--- config.mk ---
export PLATFORM = ihp-sg13g2
export DESIGN_NAME = dvp_pattern_source
export DESIGN_NICKNAME = d
export VERILOG_FILES = /design/src/rtl/dvp_pattern_source.sv
export SDC_FILE = /design/constraint.sdc
export NUM_CORES = 1
export LEC_CHECK = 0
export ABC_AREA = 1
export BUFFER_PORTS_ARGS = -buffer_cell sg13g2_buf_4
export CAP_MARGIN = 20
export CORE_MARGIN = 24
export CORE_UTILIZATION = 45
export DETAILED_ROUTE_END_ITERATION = 10
export PLACE_DENSITY_LB_ADDON = 0.3
export SYNTH_ARGS = -nofsm -noshare
export SYNTH_HDL_FRONTEND = slang
export SYNTH_SLANG_ARGS = --single-unit
--- constraint.sdc ---
create_clock -name clk_i -period 6.2 [get_ports clk_i]
set_clock_uncertainty 0.2 [all_clocks]
set_input_delay 1.24 -clock clk_i [delete_from_list [all_inputs] [get_ports clk_i]]
set_output_delay 1.24 -clock clk_i [all_outputs]
set_load 0.05 [all_outputs]
--- src/rtl/dvp_pattern_source.sv ---
// rtl/dvp_pattern_source.sv - DVP camera emulator with frame timing and RGB565 test patterns
module dvp_pattern_source #(
  parameter int DATA_WIDTH  = 8,
  parameter int MAX_WIDTH   = 640,
  parameter int MAX_HEIGHT  = 480,
  parameter int HTS         = 1896,
  parameter int HFP         = 20,
  parameter int VSYNC_LINES = 3,
  parameter int VBP_LINES   = 10,
  parameter int VFP_LINES   = 10,
  parameter int CLK_DIV     = 1
) (
  input  logic                  clk_i,
  input  logic                  resetn_i,
  input  logic                  start_i,
  input  logic                  stop_i,
  input  logic [1:0]            mode_i,
  input  logic [15:0]           frames_i,
  input  logic [15:0]           resolution_width_i,
  input  logic [15:0]           resolution_depth_i,
  output logic                  cam_vsync,
  output logic                  cam_href,
  output logic [DATA_WIDTH-1:0] cam_half_pixel_o,
  output logic                  busy_o,
  output logic                  frame_done_o,
  output logic [15:0]           frame_cnt_o
);

  typedef enum logic [2:0] {
    S_IDLE, S_VSYNC, S_VBP, S_HFP, S_ACTIVE, S_HBLANK, S_VFP
  } state_t;

  state_t        state;
  logic [4:0]    div_cnt;
  logic          tick;
  logic [31:0]   cnt;
  logic [31:0]   dur;
  logic          last;
  logic [15:0]   y_cnt;
  logic [15:0]   pix_idx;
  logic [15:0]   bar_pos;
  logic [2:0]    bar_idx;
  logic [15:0]   bar_w;
  logic [15:0]   w_lat;
  logic [15:0]   h_lat;
  logic [1:0]    mode_lat;
  logic [15:0]   frames_lat;
  logic          start_pend;
  logic          stop_pend;
  logic [15:0]   w_clamp;
  logic [15:0]   h_clamp;
  logic signed [31:0] hb_raw;
  logic [15:0]   x_pix;
  logic [15:0]   pixel;
  logic [7:0]    cur_byte;
  logic [15:0]   frame_cnt_nxt;

  assign tick          = (div_cnt == 5'd0);
  assign w_clamp       = (resolution_width_i == 16'd0 || resolution_width_i > 16'(MAX_WIDTH))
                         ? 16'(MAX_WIDTH) : resolution_width_i;
  assign h_clamp       = (resolution_depth_i == 16'd0 || resolution_depth_i > 16'(MAX_HEIGHT))
                         ? 16'(MAX_HEIGHT) : resolution_depth_i;
  assign hb_raw        = HTS - HFP - $signed({15'd0, w_lat, 1'b0});
  assign bar_w         = w_lat >> 3;
  assign x_pix         = cnt[16:1];
  assign last          = (cnt == dur - 32'd1);
  assign frame_cnt_nxt = frame_cnt_o + 16'd1;

  // Clock divider: one tick every CLK_DIV cycles, first tick right after reset
  always_ff @(posedge clk_i or negedge resetn_i) begin
    if (!resetn_i) begin
      div_cnt <= 5'd0;
    end else if (div_cnt == 5'(CLK_DIV - 1)) begin
      div_cnt <= 5'd0;
    end else begin
      div_cnt <= div_cnt + 5'd1;
    end
  end

  // Length in ticks of the current state; HBLANK never shrinks below one tick
  always_comb begin
    dur = 32'd1;
    case (state)
      S_VSYNC:  dur = 32'(VSYNC_LINES * HTS);
      S_VBP:    dur = 32'(VBP_LINES * HTS);
      S_HFP:    dur = 32'(HFP);
      S_ACTIVE: dur = {15'd0, w_lat, 1'b0};
      S_HBLANK: dur = (hb_raw < 32'sd1) ? 32'd1 : unsigned'(hb_raw);
      S_VFP:    dur = 32'(VFP_LINES * HTS);
      default:  dur = 32'd1;
    endcase
  end

  // Pattern generator for the pixel addressed by the current ACTIVE byte
  always_comb begin
    pixel = 16'h0000;
    case (mode_lat)
      2'd0: begin
        case (bar_idx)
          3'd0:    pixel = 16'hFFFF;
          3'd1:    pixel = 16'hFFE0;
          3'd2:    pixel = 16'h07FF;
          3'd3:    pixel = 16'h07E0;
          3'd4:    pixel = 16'hF81F;
          3'd5:    pixel = 16'hF800;
          3'd6:    pixel = 16'h001F;
          default: pixel = 16'h0000;
        endcase
      end
      2'd1:    pixel = {x_pix[7:3], x_pix[7:2], x_pix[7:3]};
      2'd2:    pixel = (x_pix[3] ^ y_cnt[3]) ? 16'hFFFF : 16'h0000;
      default: pixel = pix_idx;
    endcase
    cur_byte = cnt[0] ? pixel[7:0] : pixel[15:8];
  end

  // Frame sequencer; outputs show the state that was current at each tick
  always_ff @(posedge clk_i or negedge resetn_i) begin
    if (!resetn_i) begin
      state            <= S_IDLE;
      cnt              <= 32'd0;
      y_cnt            <= 16'd0;
      pix_idx          <= 16'd0;
      bar_pos          <= 16'd0;
      bar_idx          <= 3'd0;
      w_lat            <= 16'd0;
      h_lat            <= 16'd0;
      mode_lat         <= 2'd0;
      frames_lat       <= 16'd0;
      start_pend       <= 1'b0;
      stop_pend        <= 1'b0;
      cam_vsync        <= 1'b1;
      cam_href         <= 1'b0;
      cam_half_pixel_o <= '0;
      busy_o           <= 1'b0;
      frame_done_o     <= 1'b0;
      frame_cnt_o      <= 16'd0;
    end else begin
      frame_done_o <= 1'b0;
      if (state == S_IDLE && start_i) start_pend <= 1'b1;
      if (stop_i && (state != S_IDLE || start_i || start_pend)) stop_pend <= 1'b1;
      if (tick) begin
        cam_vsync        <= (state == S_IDLE) || (state == S_VSYNC) || (state == S_VFP);
        cam_href         <= (state == S_ACTIVE);
        cam_half_pixel_o <= (state == S_ACTIVE) ? cur_byte : '0;
        cnt              <= last ? 32'd0 : cnt + 32'd1;
        case (state)
          S_IDLE: begin
            if (start_i || start_pend) begin
              state       <= S_VSYNC;
              start_pend  <= 1'b0;
              busy_o      <= 1'b1;
              frames_lat  <= frames_i;
              frame_cnt_o <= 16'd0;
              w_lat       <= w_clamp;
              h_lat       <= h_clamp;
              mode_lat    <= mode_i;
              pix_idx     <= 16'd0;
            end
          end
          S_VSYNC: if (last) state <= S_VBP;
          S_VBP: begin
            if (last) begin
              state <= S_HFP;
              y_cnt <= 16'd0;
            end
          end
          S_HFP: begin
            bar_pos <= 16'd0;
            bar_idx <= (bar_w == 16'd0) ? 3'd7 : 3'd0;
            if (last) state <= S_ACTIVE;
          end
          S_ACTIVE: begin
            if (cnt[0]) begin
              pix_idx <= pix_idx + 16'd1;
              if (bar_pos + 16'd1 == bar_w) begin
                bar_pos <= 16'd0;
                if (bar_idx != 3'd7) bar_idx <= bar_idx + 3'd1;
              end else begin
                bar_pos <= bar_pos + 16'd1;
              end
            end
            if (last) state <= S_HBLANK;
          end
          S_HBLANK: begin
            if (last) begin
              if (y_cnt == h_lat - 16'd1) begin
                state <= S_VFP;
              end else begin
                state <= S_HFP;
                y_cnt <= y_cnt + 16'd1;
              end
            end
          end
          S_VFP: begin
            if (last) begin
              frame_done_o <= 1'b1;
              frame_cnt_o  <= frame_cnt_nxt;
              if (stop_pend || (frames_lat != 16'd0 && frame_cnt_nxt == frames_lat)) begin
                state     <= S_IDLE;
                busy_o    <= 1'b0;
                stop_pend <= 1'b0;
              end else begin
                state    <= S_VSYNC;
                w_lat    <= w_clamp;
                h_lat    <= h_clamp;
                mode_lat <= mode_i;
                pix_idx  <= 16'd0;
              end
            end
          end
          default: state <= S_IDLE;
        endcase
      end
    end
  end

endmodule

## After elaboration in Yosys (flattened, before gate mapping)

Cells that the tools add are included.

| word-level totals | value |
|---|---|
| word-level logic and storage cells | 167 |
| output and inout bits | 28 |
| flip-flop bits (word level) | 171 |
| bits of input ports | 54 |

| operators by class | value |
|---|---|
| reductions and logical operators | 34 |
| mux-type cells | 68 |
| equal/unequal tests | 32 |
| $lt $le $gt $ge | 3 |
| bitwise gates (word level) | 1 |
| add/sub/neg operators | 10 |

Operators with widths:

| cell | number |
|---|---|
| two-way mux 16 bit | 19 |
| one-hot mux 16 bit (2 select lines) | 5 |
| one-hot mux 32 bit (5 select lines) | 1 |
| one-hot mux 16 bit (7 select lines) | 1 |
| one-hot mux 16 bit (3 select lines) | 2 |
| adder 16 x 1 -> 16 bit, second input constant | 4 |
| two-way mux 32 bit | 2 |
| logical NOT 16 bit | 3 |
| two-way mux 3 bit | 12 |
| adder 32 x 1 -> 32 bit, second input constant | 1 |
| == test 16 bit | 2 |
| == test 32 bit | 1 |
| subtractor 32 x 1 -> 32 bit, second input constant | 1 |
| one-hot mux 3 bit (7 select lines) | 1 |
| AND reduction 5 bit | 4 |
| == test 3 bit, second input constant | 6 |
| < comparator 18 x 2 -> 1 bit, second input constant | 1 |
| inequality test 2 bit, second input constant | 9 |
| subtractor 11 x 17 -> 18 bit, first input constant | 1 |
| == test 16 x 13 -> 1 bit | 1 |
| greater-than comparator 16 x 10 -> 1 bit, second input constant | 1 |
| greater-than comparator 16 x 9 -> 1 bit, second input constant | 1 |
| two-way mux 1 bit | 16 |
| two-way mux 8 bit | 2 |
| 28 further kinds | 51 |

## Logic depth before layout (Yosys ltp)

Gate-level depths: netlist of run 1.

| depth | value |
|---|---|
| word-level depth | 9 |
| depth in mapped cells | 32 |
| depth with buffers taken out | 30 |

## Least setup slack after synthesis of run 1

Ideal clock, no wire load.

| path | value |
|---|---|
| kind | register to register |
| start | register frame_cnt_o[0] |
| end | register pix_idx[2] |
| path slack | 3305 ps |
| clock period less this slack | 2895 ps |
| required time | 5873 ps |
| stages on the path, launching flop included | 26 |
| setup time | 127 ps |
| buffers on the path | 3 |
| data arrival time | 2569 ps |
| cells stage by stage | dfrbpq_1 -> buf_8 -> nand2_2 -> nor2_1 -> nand2_1 -> nor2_2 -> nand2_1 -> nor2_2 -> nand2_1 -> nor2_2 -> nand2_1 -> nor2_2 -> nand3_1 -> nor2_1 -> nand2_1 -> xnor2_1 -> xnor2_1 -> nand3_1 -> nand2b_1 -> nand2_1 -> buf_8 -> o21ai_1 -> nor3_2 -> buf_8 -> nand2_2 -> o21ai_1 |

| between the ends | value |
|---|---|
| word-level cells in the longest chain between the ends | 6 |

RTL lines:

| what | line | RTL |
|---|---|---|
| start: declaration | 26 | `output logic [15:0] frame_cnt_o` |
| start signal: assignment | 198 | `frame_cnt_o <= frame_cnt_nxt;` |
| adder 16 x 1 -> 16 bit | 67 | `assign frame_cnt_nxt = frame_cnt_o + 16'd1;` |
| == test 16 bit | 199 | `if (stop_pend \|\| (frames_lat != 16'd0 && frame_cnt_nxt == frames_lat)) begin` |
| logical AND 1 bit | 199 |  |
| logical OR 1 bit | 199 |  |
| inequality test 2 bit (no source line) | n/a |  |
| AND reduction 6 bit (no source line) | n/a |  |
| end signal: assignment | 175 | `pix_idx <= pix_idx + 16'd1;` |
| end: declaration | 40 | `logic [15:0] pix_idx;` |

No other way between the ends.
A chain may end at the register's enable or synchronous reset.

## Final worst setup path of run 1

| path | value |
|---|---|
| start | register w_lat[0] |
| end | register pix_idx[14] |

| between the ends | value |
|---|---|
| word-level cells in the longest chain between the ends | 8 |

RTL lines:

| what | line | RTL |
|---|---|---|
| start: declaration | 44 | `logic [15:0] w_lat;` |
| start signal: assignment | 155 | `w_lat <= w_clamp;` |
| start signal: assignment | 205 | `w_lat <= w_clamp;` |
| subtractor 11 x 17 -> 18 bit | 63 | `assign hb_raw = HTS - HFP - $signed({15'd0, w_lat, 1'b0});` |
| < comparator 18 x 2 -> 1 bit | 88 | `S_HBLANK: dur = (hb_raw < 32'sd1) ? 32'd1 : unsigned'(hb_raw);` |
| two-way mux 32 bit | 88 |  |
| one-hot mux 32 bit (5 select lines) (*) | 83 | `case (state)` |
| subtractor 32 x 1 -> 32 bit (*) | 66 | `assign last = (cnt == dur - 32'd1);` |
| == test 32 bit (*) | 66 |  |
| inequality test 2 bit (no source line) (*) | n/a |  |
| AND reduction 6 bit (no source line) (*) | n/a |  |

Mark *: on every way between the ends. The rest lies on a longest branch, timed or not.

==> results of run 1 <==
-- stage by stage --
stage	instance area (um^2)	util, %
after floorplan	18000	-
after global placement	18900	48.2
after detailed placement	18900	48.2
after CTS	20400	52.1
after global routing	20400	52.1
final	20400	52.1
-- worst paths after layout --
kind                            startpoint              to  slack (ns)  cells past startpoint
max in group asynchronous         resetn_i  frame_cnt_o[4]        3.90                      5
min in group asynchronous         resetn_i        y_cnt[9]        0.87                      1
worst max-delay path              w_lat[0]     pix_idx[14]        2.62                     29
worst min register to register  div_cnt[0]      div_cnt[0]        0.07                      1
worst max register to register    w_lat[0]     pix_idx[14]        2.62                     29
worst min-delay path            div_cnt[0]      div_cnt[0]        0.07                      1
-- flip-flops by register name (all words and copies together), names as in the netlist --
register,count
cam_half_pixel_o,8
start_pend,1
pix_idx,16
mode_lat,2
bar_idx,3
stop_pend,1
cnt,32
frame_done_o,1
w_lat,10
frame_cnt_o,16
h_lat,9
state,3
y_cnt,16
cam_vsync,1
frames_lat,16
cam_href,1
bar_pos,16
busy_o,1
div_cnt,5
-- power groups by stage --
| stage | Combinational [mW] | Sequential, mW | Clock (mW) |
|---|---|---|---|
| 2_1_floorplan | 0.0164 | 1.39 | 0 |
| 3_3_place_gp | 0.0540 | 1.39 | 0 |
| 3_5_place_dp | 0.0544 | 1.39 | 0 |
| 4_1_cts | 0.0548 | 1.38 | 1.12 |
| 5_1_grt | 0.0600 | 1.38 | 1.17 |
| 6_report | 0.0542 | 1.38 | 1.11 |
-- logic make-up (layout without fill, tap and decap cells) --
| group | Yosys count | count (layout) |
|---|---|---|
| AO/OA/AOI/OAI | 180 | 180 |
| XOR/XNOR | 100 | 100 |
| buffers and inverters | 247 | 391 |
| flip-flops | 158 | 158 |
| multiplexers | 9 | 9 |
| AND/OR/NAND/NOR | 598 | 598 |
-- routing by layer --
layer	track usage (%)	routed length, um
Metal2	18.0	17500
Metal3	11.3	14000
Metal4	0.134	991
Metal5	0	33
-- worst max-delay path: cells and delay by family (launching register included) --
family	cells	cell delay (ns)
and+or+nand+nor	25	2.39
buffers and inverters	3	0.55
DFF	1	0.24
AOI/OAI and AO/OA	1	0.04
-- synth_stat cells, types with 4 or more instances --
cell	instances	share of area, %
sg13g2_buf_8	15	2.0
sg13g2_inv_1	185	5.6
sg13g2_buf_1	21	0.85
sg13g2_nand4_1	24	1.5
sg13g2_nand3_1	91	4.6
sg13g2_a21oi_1	71	3.6
sg13g2_dfrbpq_1	158	43
sg13g2_inv_2	5	0.20
sg13g2_nor2b_1	17	0.86
sg13g2_nor2_2	16	0.97
sg13g2_nor4_1	17	1.0
sg13g2_buf_2	5	0.25
sg13g2_buf_4	10	0.81
sg13g2_nor3_1	53	2.7
sg13g2_mux2_1	9	0.91
sg13g2_and2_1	6	0.30
sg13g2_a21o_1	7	0.49
sg13g2_xnor2_1	89	7.2
sg13g2_o21ai_1	90	4.5
sg13g2_xor2_1	11	0.89
sg13g2_nor2_1	140	5.6
sg13g2_nand2_2	38	2.3
sg13g2_nor3_2	8	0.73
sg13g2_nand2_1	160	6.4
sg13g2_nand2b_1	19	0.96
sg13g2_a22oi_1	7	0.42
sg13g2_inv_4	4	0.24
-- cell type report --
type / instances / area (um^2)
Clock buffer: 49 / 1500
Multi-Input combinational cell: 887 / 8450
Inverter: 195 / 1100
Fill cell: 2246 / 18800
Sequential cell: 158 / 7740
Timing Repair Buffer: 145 / 1640
Clock inverter: 2 / 10.9
==> impl_summary.md, run 1 <==
Outcome
The run finished, with violations left. The checks that failed: max-fanout violations.

Logic synthesis
The prevailing post-synth register cell is sg13g2_dfrbpq_1. The area of the mapped netlist is about 18000 um^2. The synthesized netlist contains 36 unique library cells. The multiplexer fraction of the synthesized cell area is 0.907%. By area, the combinational part of the netlist is dominated by simple AND/OR/NAND/NOR gates. When the netlist entered floorplanning its net count stood at 1346. The area fraction in compound gates after synthesis is roughly a tenth. The yosys synthesis warning count is 1. The number of storage elements in the synthesis netlist is 158.

The post-synthesis sequential area ratio is 43.0%. Counting every instance in the synthesized netlist gives 1292. The average instance in the mapped netlist occupies 13.9 um^2. The synthesized netlist devotes between 20 and 30% of its cell area to simple gates. Summing the areas of all xor and xnor instances in the mapped netlist gives 8.06% of the synthesized area.

Global route
Global routing finished with a remaining overflow of 0. The via count of the first global-routing pass came to 8760. The initial antenna violation count was 0. The overall routing resource usage is 7.17%. The wire length of the first global-routing pass is 53600 um. The maximum number of pins on one net before global-route repair is 17.

Final layout
Cells with a size suffix above 1 make up 14.4% of the layout. The signed area change from the synthesized netlist to the final layout is 13.6%. The library cell used most frequently in the layout, excluding fill and tap cells, is sg13g2_inv_1. 0 antenna diodes ended up in the layout. The number of nets at the end of the flow is 1490. The non-filler instance count after layout is 1436.

The top cell types in the final layout, fill and taps aside, are sg13g2_inv_1 (187), sg13g2_nand2_1 (160), sg13g2_dfrbpq_1 (158), sg13g2_nor2_1 (140), sg13g2_nand3_1 (91).

Critical path
The largest individual stage delay along the critical path comes from the cell sg13g2_nand3_1. The capturing element type of the critical path is a flop. STA classifies the critical path startpoint as a flop. For the worst setup path, the data required time is 6.24 ns.

Of all nets on the critical path, the largest fanout is 7. The critical path is of the flop to flop type. The longest individual stage delay on the worst path is 0.27 ns. The most frequent cell on the critical path is sg13g2_nand2_2. The arrival time of the worst setup path is 3.62 ns.

Place
The number of buffers added on ports is ~80. The congestion estimate from routability-driven global placement came to about 0.53. Once placement completed, the tool counted placed cells totaling 1385. The post-place setup slack is 2.63 ns. The detailed placer's ending HPWL is 25800 um.

Worst hold path
The tightest min-delay check is of the flop to flop type.

Timing
Setup repair after global routing left no endpoint under its margin. At the pin with the least slew margin, the transition time is 0.474 ns. The final critical path time including I/O delays and setup is 3.58 ns. The number of max-fanout violations in the final report was 1.

The maximum clock frequency is 279 MHz. Hold is met by 0.0718 ns. The smallest setup slack after layout is 2.62 ns. The final-layout setup total negative slack is 0 ns. The hold violation count in the final report is 0. Of the available clock period, the critical path in the final layout requires 57.8%. The number of slew-limit violations in the final report came to 0. The number of setup violations in the final report is 0. In this run the tightest slew margin relative to its limit is 81.1%.

Clocking
The longest clock path from root to sink contains 3 buffers. The clock transition time at the flip-flop clock pins of the worst setup and hold paths is 0.02 ns. At the later pin of the worst-skew pair, clock insertion delay measures approximately 0.37 ns. In this run the clock root is driven by a sg13g2_buf_8. The total clock buffers created by CTS is 49. For this design, the CTS-stage hold fixing added 0 buffers. The number of levels in the clock H-tree is 5.

TritonCTS built the clock tree. Post-CTS timing repair inserted 0 buffers for setup. After clock tree synthesis, the repair step resized 0 gates. The clock drives about 160 sinks.

Power
The share of total power dissipated in sequential elements is between 50% and 60%. IR analysis of the VDD net gives a maximum drop of ~3.5 mV. The clock share of power is ~44%.

Internal power comes to 2.16 mW. For this design the static power due to leakage is 1290 nW. Net switching is around 15% of the power. The total power is 2.54 mW.

The power dissipated by switching net loads is around 0.37 mW. The total power density per cell area is 124 nW/um^2. In this run, the combinational gates consume 2.1% of the power.

Detailed routing
The detail-routed net length per standard cell is 22.7 um. The routed layout has 8436 vias. In this run the remaining antenna-violating nets after routing total 0. For this run, design rule violations remaining after detail routing come to 0. The detailed router finished its first iteration with 477 violations. Wires add up to ~33000 um. The pre-antenna-repair detailed-routing pass consisted of 5 iterations. The via density per instance is 5.87.

Die
The area enclosed by the die boundary is ~62000 um^2. The die is between 200 and 250 um tall. The initialized floorplan defines 52 standard-cell rows. The I/O pin total is between 80 and 90. The number of well-tap cells placed is 0. The die span in x is 248 um. The placeable core region is 39200 um^2. The initial cell density of the core is a little under half.

Flow run
The number of max-cap violations is 0.
Note: power is estimated with default switching activity, not from simulation.
==> run 2, diff against run 1 <==
==> constraint.sdc (replaced) <==
create_clock -name clk_i -period 2.93 [get_ports clk_i]
set_clock_uncertainty 0.2 [all_clocks]
set_input_delay 0.586 -clock clk_i [delete_from_list [all_inputs] [get_ports clk_i]]
set_output_delay 0.586 -clock clk_i [all_outputs]
set_load 0.05 [all_outputs]
==> impl_summary.md, run 2 (synthesis gave the netlist of run 1 again) <==
Timing
The number of slew-limit violations in the final report is 0. Setup slack on the critical path of the routed design comes to -0.0343 ns. The final critical path time including I/O delays and setup is 2.96 ns. The headroom to the max-slew limit is 85.3%. The final critical-path share of the clock period is 101%. The number of max-fanout violations in the final report was 1.

Setup repair after global routing could not meet its margin everywhere. For this run, the top clock speed supported by timing is 337 MHz. The hold violation count in the final report was 0.

The transition time at the pin with the least slew margin is 0.368 ns. The number of setup violations in the final report is 14.

Die
For this configuration, the core starts out at a cell density of 45.9%. The die covers 61500 um^2. The die is 248 um wide. The number of well-tap cells placed is 0.

In this run the standard cell core region covers 39200 um^2. Row generation in the floorplan step produced 52 rows. Pin placement for this block handled 82 I/O pins. The vertical die dimension is ~250 um.

Final layout
The number of flip-flops under the largest register name is 32. The post-route netlist has 18.8% of its cells at a drive strength greater than 1. 0 antenna diodes ended up in the layout. The commonest non-fill, non-tap cell in the layout is sg13g2_inv_1. The register bank with the most flops is cnt.

After routing the design area is 21400 um^2. In the layout the commonest cells are sg13g2_inv_1 (185), sg13g2_dfrbpq_1 (152), sg13g2_nand2_1 (144), sg13g2_nor2_1 (132), sg13g2_buf_1 (100). Compared with the post-synthesis result, the final layout area differs by 18.9%.

The number of nets at the end of the flow is approximately 1600.

Global route
The layer with the highest usage is Metal2. Global routing consumed, on the Metal2 layer, 18.6% of the routing resources. The Metal3 demand-to-capacity share in global routing is 11.7%. The final global-route overflow total is 0.

Entering global routing, the biggest net connects 17 pins. For this run, global-route usage on Metal4 was measured as 0.0984%. The initial antenna violation count is 0. In the global route stage, overall resource usage came out at 7.42%.

The via count of the first global-routing pass came to 8918. The first global-routing pass estimated 55500 um of wire.

Power
Dividing total power by cell area gives a power density of 251 nW/um^2. Across the VDD grid, the largest voltage drop is 11.9 mV. For this design the static power due to leakage is 1240 nW. The total power is 5.37 mW.

Detailed routing
The total length of routed wires is 34300 um. After the first detailed-routing iteration, the DRC count stood at 478. Summed over all nets, wire length on Metal3 after detailed routing comes to 14600 um.

The iteration count of the initial detailed-routing pass is 5. Dividing the detail-routed via count by the number of cells gives 5.87. The detail-routed net length per standard cell is 22.7 um.

The total via count in the routed design is 8872. The detailed router put a total of 18400 um of wire on Metal2. In the detailed route, the total length drawn on Metal4 is 1280 um. The number of nets with antenna violations after routing is 0. In the routed design, unresolved DRC markers number 0.

Critical path
The most frequent cell on the critical path is sg13g2_nand2_2. The data required time of the critical path is approximately 3.0 ns. The capturing element type of the critical path is a flop. The cell type group with the largest total delay on the critical path is simple AND/OR/NAND/NOR gates. For this run, the slowest stage of the critical path takes 0.20 ns. Among all stages on the critical path, the largest delay is contributed by sg13g2_dfrbpq_2. The nature of the critical path startpoint is a flop. Along the worst path, the maximum fanout reaches 5. The critical path contains buffers and inverters numbering 3 combined. The type of the setup path with the least slack is flop to flop. At the worst endpoint, the arrival time is 2.99 ns.

Flow run
The tool flagged a number of max-cap violations equal to 0.

Clocking
The count of hold-fix buffers inserted at cts is 0. The maximum root-to-sink buffer count is 3. The total clock sinks is 158. In this run, CTS created clock tree buffers numbering 49. Clock latency on the worst-skew pair, taken at its later pin, is 0.37 ns. After clock tree synthesis, the clock-pin slew on the worst setup and hold paths is 0.03 ns. The clock tree from TritonCTS is built.

The H-tree generated during clock tree synthesis spans 5 levels. Clock tree synthesis selected as its root buffer the cell sg13g2_buf_8.

Outcome
The flow ran to the end, but the final reports show violations. The final reports fail on max-fanout violations, negative setup slack.

Place
Port buffering added 81 buffers. The HPWL after detailed placement is around 27000 um. Once placement finished, the instance area stood at 19300 um^2. The congestion estimate from routability-driven global placement came to 0.528.

Worst hold path
The worst hold-check path type is flop to flop.
run 2: changes by cell type in the layout (fill, tap and decap cells not counted), moves of 11 or more:
cell | previous run | this run
sg13g2_buf_2 | 0 | 22
sg13g2_nand2_2 | 38 | 54
sg13g2_nand2_1 | 160 | 144
sg13g2_buf_8 | 33 | 44
sg13g2_buf_1 | 64 | 100
run 2: worst reg2reg max path: cells and delay by family, from the launching register on:
| family | cells | stage delay (ns) |
|---|---|---|
| AOI/OAI and AO/OA | 1 | 0.05 |
| buffers and inverters | 3 | 0.35 |
| xor gates and xnor gates | 1 | 0.10 |
| and+or+nand+nor | 23 | 1.93 |
| DFF | 1 | 0.20 |
run 2: final timing paths:
check,startpoint,slack (ns),cells past startpoint,to
worst max-delay path,w_lat[0],-0.03,28,frame_cnt_o[3]
worst min-delay path,div_cnt[0],0.06,1,div_cnt[0]
worst max register to register,w_lat[0],-0.03,28,frame_cnt_o[3]
worst min register to register,div_cnt[0],0.06,1,div_cnt[0]
max in group asynchronous,resetn_i,1.60,4,frames_lat[13]
min in group asynchronous,resetn_i,0.25,1,cnt[14]
run 2: report_power, final:
| group | internal, mW | total, mW | switching (mW) |
|---|---|---|---|
| Clock | 1.62 | 2.34 | 0.724 |
| Combinational | 0.0555 | 0.116 | 0.0599 |
| Sequential | 2.90 | 2.91 | 0.00914 |
| Total | 4.58 | 5.37 | 0.793 |
run 2: metrics by stage:
step           setup TNS [ns]  std cells  setup slack, ns  hold WS (ns)  util (%)
5_1_grt                -14.49       1512           -0.271        0.0938      54.5
6_report               -0.156       1512          -0.0343        0.0650      54.5
4_1_cts              -0.00756       1480         -0.00390        0.0715      53.2
3_3_place_gp           -0.449       1425          -0.0387        0.0629      49.2
2_1_floorplan               0       1292           0.0348        0.0463         -
3_5_place_dp            -2.05       1425          -0.0888        0.0643      49.2
run 2: layer usage:
metal   vias to the layer above  part of all wire [%]
Metal5                        -                 0.067
Metal4                        2                   3.7
Metal2                     3949                    54
Metal1                     4721                     -
Metal3                      200                    43
run 2: repair_timing:
item,4_1_cts,5_1_grt
setup endpoints to repair,60,104
gates resized for setup,16,65
endpoints found under the hold margin,0,0
pin swaps,5,22
setup buffers,4,32
run 2: area by class of cell:
| cell class | count | area (um^2) |
|---|---|---|
| clock buffer | 49 | 1500 |
| sequential | 158 | 7750 |
| inverter | 195 | 1110 |
| fill | 2217 | 17800 |
| clock inverter | 2 | 10.9 |
| multi-input combinational | 887 | 8570 |
| timing repair buffer | 221 | 2460 |
==> run 3, diff against run 2 <==
==> constraint.sdc (replaced) <==
create_clock -name clk_i -period 3.75 [get_ports clk_i]
set_clock_uncertainty 0.2 [all_clocks]
set_input_delay 0.75 -clock clk_i [delete_from_list [all_inputs] [get_ports clk_i]]
set_output_delay 0.75 -clock clk_i [all_outputs]
set_load 0.05 [all_outputs]
==> impl_summary.md, run 3 (synthesis gave the netlist of run 1 again) <==
Clocking
The clock passes through at most 3 buffers. TritonCTS built the clock tree. The total clock sinks is 158. The number of gates given a new drive strength after cts is 0. The clock root buffer master is sg13g2_buf_8.

The clock latency on the worst-skew pair is 0.37 ns. Clock tree synthesis inserted a total of 49 buffers. The H-tree was split into 5 levels. The clock transition time at the flip-flop clock pins of the worst setup and hold paths is around 0.03 ns.

Detailed routing
The detailed router used layers up to and including Metal5. The final route contains 8441 vias. After detailed routing, the Metal4 layer carries between 900 and 1000 um of wire. Dividing the detail-routed wire length by the instance count gives 22.7 um. The iteration count of the initial detailed-routing pass is 4. Using the TritonRoute via totals, the vias-per-cell ratio works out to 5.85. In the final routing, the length of wire on Metal2 measures roughly 18000 um. The detail route stage leaves a number of antenna-violating nets equal to 0. For this block, the routed nets add up to 32800 um of wire. The count of unresolved DRC violations after routing is 0.

The detailed router finished its first iteration with 431 violations. The total length of routed Metal3 wires is between 10000 and 15000 um.

Place
The cell total after placement is 1388. At the placement stage, the worst setup path has a slack of 0.324 ns. The congestion estimate from routability-driven global placement came to about 0.53.

During placement, the flow inserted port buffers numbering 81. The detailed placer's ending HPWL is 26100 um.

Final layout
The number of flip-flops under the largest register name is 32. Fill cells in the final layout number 2291. The combined area of the multi-input logic cells is ~8400 um^2. The repair_antennas step left the layout with diodes totalling 0. The top cell types in the final layout, fill and taps aside, are sg13g2_inv_1 (187), sg13g2_nand2_1 (160), sg13g2_dfrbpq_1 (158), sg13g2_nor2_1 (140), sg13g2_nand3_1 (91).

The register bank with the most flops is cnt. Of the cells placed in the final design, the portion with a size suffix greater than 1 is 14.6%. Across the whole layout, storage elements account for 7740 um^2. Compared with the post-synthesis result, the final layout area differs by 14.0%.

The commonest non-fill, non-tap cell in the layout is sg13g2_inv_1. The number of nets at the end of the flow is 1497. Once layout is complete, the cells apart from fillers number 1443.

Die
The die covers 61500 um^2. The vertical die dimension is 248 um. The placeable core region is between 30000 and 40000 um^2. Across the placement rows, the number of tap cells is 0. The die is 248 um wide. Pin placement for this block handled 82 I/O pins. In this run the core area contains between 50 and 60 standard-cell rows. The initial cell density of the core is 45.9%.

Power
The portion of total power attributed to combinational logic is 2.2%. Internal power comes to 3.58 mW. The total power density per cell area is 205 nW/um^2. The sequential cell fraction of total power is 54.2%. The clock network accounts for 43.6% of the total power. The leakage power of the design is 1280 nW. The power dissipated by switching net loads is 0.619 mW.

VDD sags by at most 6.40 mV. Net switching is 14.8% of the power.

Critical path
The nature of the critical path startpoint is a flop. In this design, the largest share of critical-path delay is due to simple AND/OR/NAND/NOR gates. The worst setup path is captured at a flop. The data required time of the critical path is 3.78 ns. The depth of the most critical reg-to-reg path is 29.

The longest individual stage delay on the worst path is 0.25 ns. For the worst setup path, the data arrival time is 3.38 ns. The largest individual stage delay along the critical path comes from the cell sg13g2_dfrbpq_1. The worst register-to-register path begins at w_lat[0]. The buffer and inverter count on the worst path is 3. The critical path crosses 29 cells after its start point. The type of the setup path with the least slack is flop to flop. In this run the register-to-register setup slack is 0.40 ns.

The endpoint of the worst-slack reg-to-reg timing path is y_cnt[8]. In this design, the critical path's most frequently occurring cell is sg13g2_nand2_2. The highest net fanout along the worst path is 8.

Global route
The wire length of the first global-routing pass is 54100 um. The final global-route overflow total is 0. In the global route stage, overall resource usage came out at 7.24%.

Entering global routing, the biggest net connects 17 pins. The initial antenna violation count was 0. The via count of the first global-routing pass is 8676.

Timing
The headroom to the max-slew limit is between 80% and 90%. The final critical path time including I/O delays and setup is between 3 and 4 ns. The number of slew-limit violations in the final report is 0. The final-layout setup total negative slack is 0 ns. At the pin with the least slew margin, the transition time is 0.384 ns. The maximum clock frequency is 299 MHz.

The hold violation count in the final report is 0. Setup repair after global routing left no endpoint under its margin. The number of setup violations in the final report is 0.

The number of max-fanout violations in the final report is 1. The final critical-path share of the clock period is about nine tenths. Setup slack on the critical path of the routed design comes to between 0.4 and 0.5 ns.

Outcome
The final reports fail on max-fanout violations. The flow ran to the end, but the final reports show violations.

Flow run
The number of max-cap violations is 0.

Worst hold path
The worst min-delay path endpoint is div_cnt[0]. The start point of the worst hold path is div_cnt[0]. The worst hold-check path type is flop to flop. Along the worst hold path, the cell count comes to 1.
[run 3: changes by cell type in the layout (fill, tap and decap cells not counted), moves of 2 or more]
cell,previous run,this run
sg13g2_buf_4,88,83
sg13g2_buf_8,44,33
sg13g2_nor3_1,51,53
sg13g2_dfrbpq_2,6,0
sg13g2_buf_1,100,67
sg13g2_dfrbpq_1,152,158
sg13g2_inv_1,185,187
sg13g2_nand2_2,54,38
sg13g2_nor2_2,24,16
sg13g2_buf_2,22,2
sg13g2_nand2_1,144,160
sg13g2_nor3_2,10,8
sg13g2_nor2_1,132,140
[run 3: worst max-delay path by stage]
| stage | start | endpoint | slack, ns |
|---|---|---|---|
| final | w_lat[0] | y_cnt[8] | 0.40 |
| after global routing | w_lat[0] | y_cnt[8] | 0.02 |
| after CTS | w_lat[0] | y_cnt[8] | 0.31 |
| after detailed placement | w_lat[0] | w_lat[8] | 0.32 |
| after global placement | w_lat[0] | h_lat[7] | 0.47 |
| after floorplan | frame_cnt_o[0] | pix_idx[2] | 0.85 |
[run 3: power by group through the flow]
| stage | Combinational [mW] | Sequential [mW] | Clock (mW) |
|---|---|---|---|
| 6_report | 0.0904 | 2.28 | 1.83 |
| 5_1_grt | 0.100 | 2.28 | 1.93 |
| 4_1_cts | 0.0913 | 2.28 | 1.85 |
| 3_5_place_dp | 0.0909 | 2.29 | 0 |
| 3_3_place_gp | 0.0896 | 2.29 | 0 |
| 2_1_floorplan | 0.0270 | 2.29 | 0 |
[run 3: per-layer routing]
layer | GRT usage, % | vias to the layer above
Metal5 | 0 | -
Metal2 | 18.3 | 3698
Metal3 | 11.3 | 163
Metal1 | - | 4576
Metal4 | 0.119 | 4
[run 3: metrics by stage]
stage | hold slack [ns] | power [mW] | utilization, % | instance area [um^2]
6_report | 0.0707 | 4.20 | 52.3 | 20500
5_1_grt | 0.0933 | 4.30 | 52.3 | 20500
3_5_place_dp | 0.0643 | 2.38 | 48.3 | 19000
2_1_floorplan | 0.0463 | 2.32 | - | 18000
3_3_place_gp | 0.0583 | 2.38 | 48.3 | 19000
4_1_cts | 0.0725 | 4.22 | 52.2 | 20500
[run 3: repair_timing]
item	4_1_cts	5_1_grt
setup buffers	0	4
endpoints found under the setup margin	0	23
hold buffers	0	0
[run 3: layout make-up]
cell class / instances / area share [%]
multi-input combinational: 887 / 41.2
clock inverter: 2 / 0.0531
clock buffer: 49 / 7.33
inverter: 195 / 5.39
sequential: 158 / 37.7
timing repair buffer: 152 / 8.33
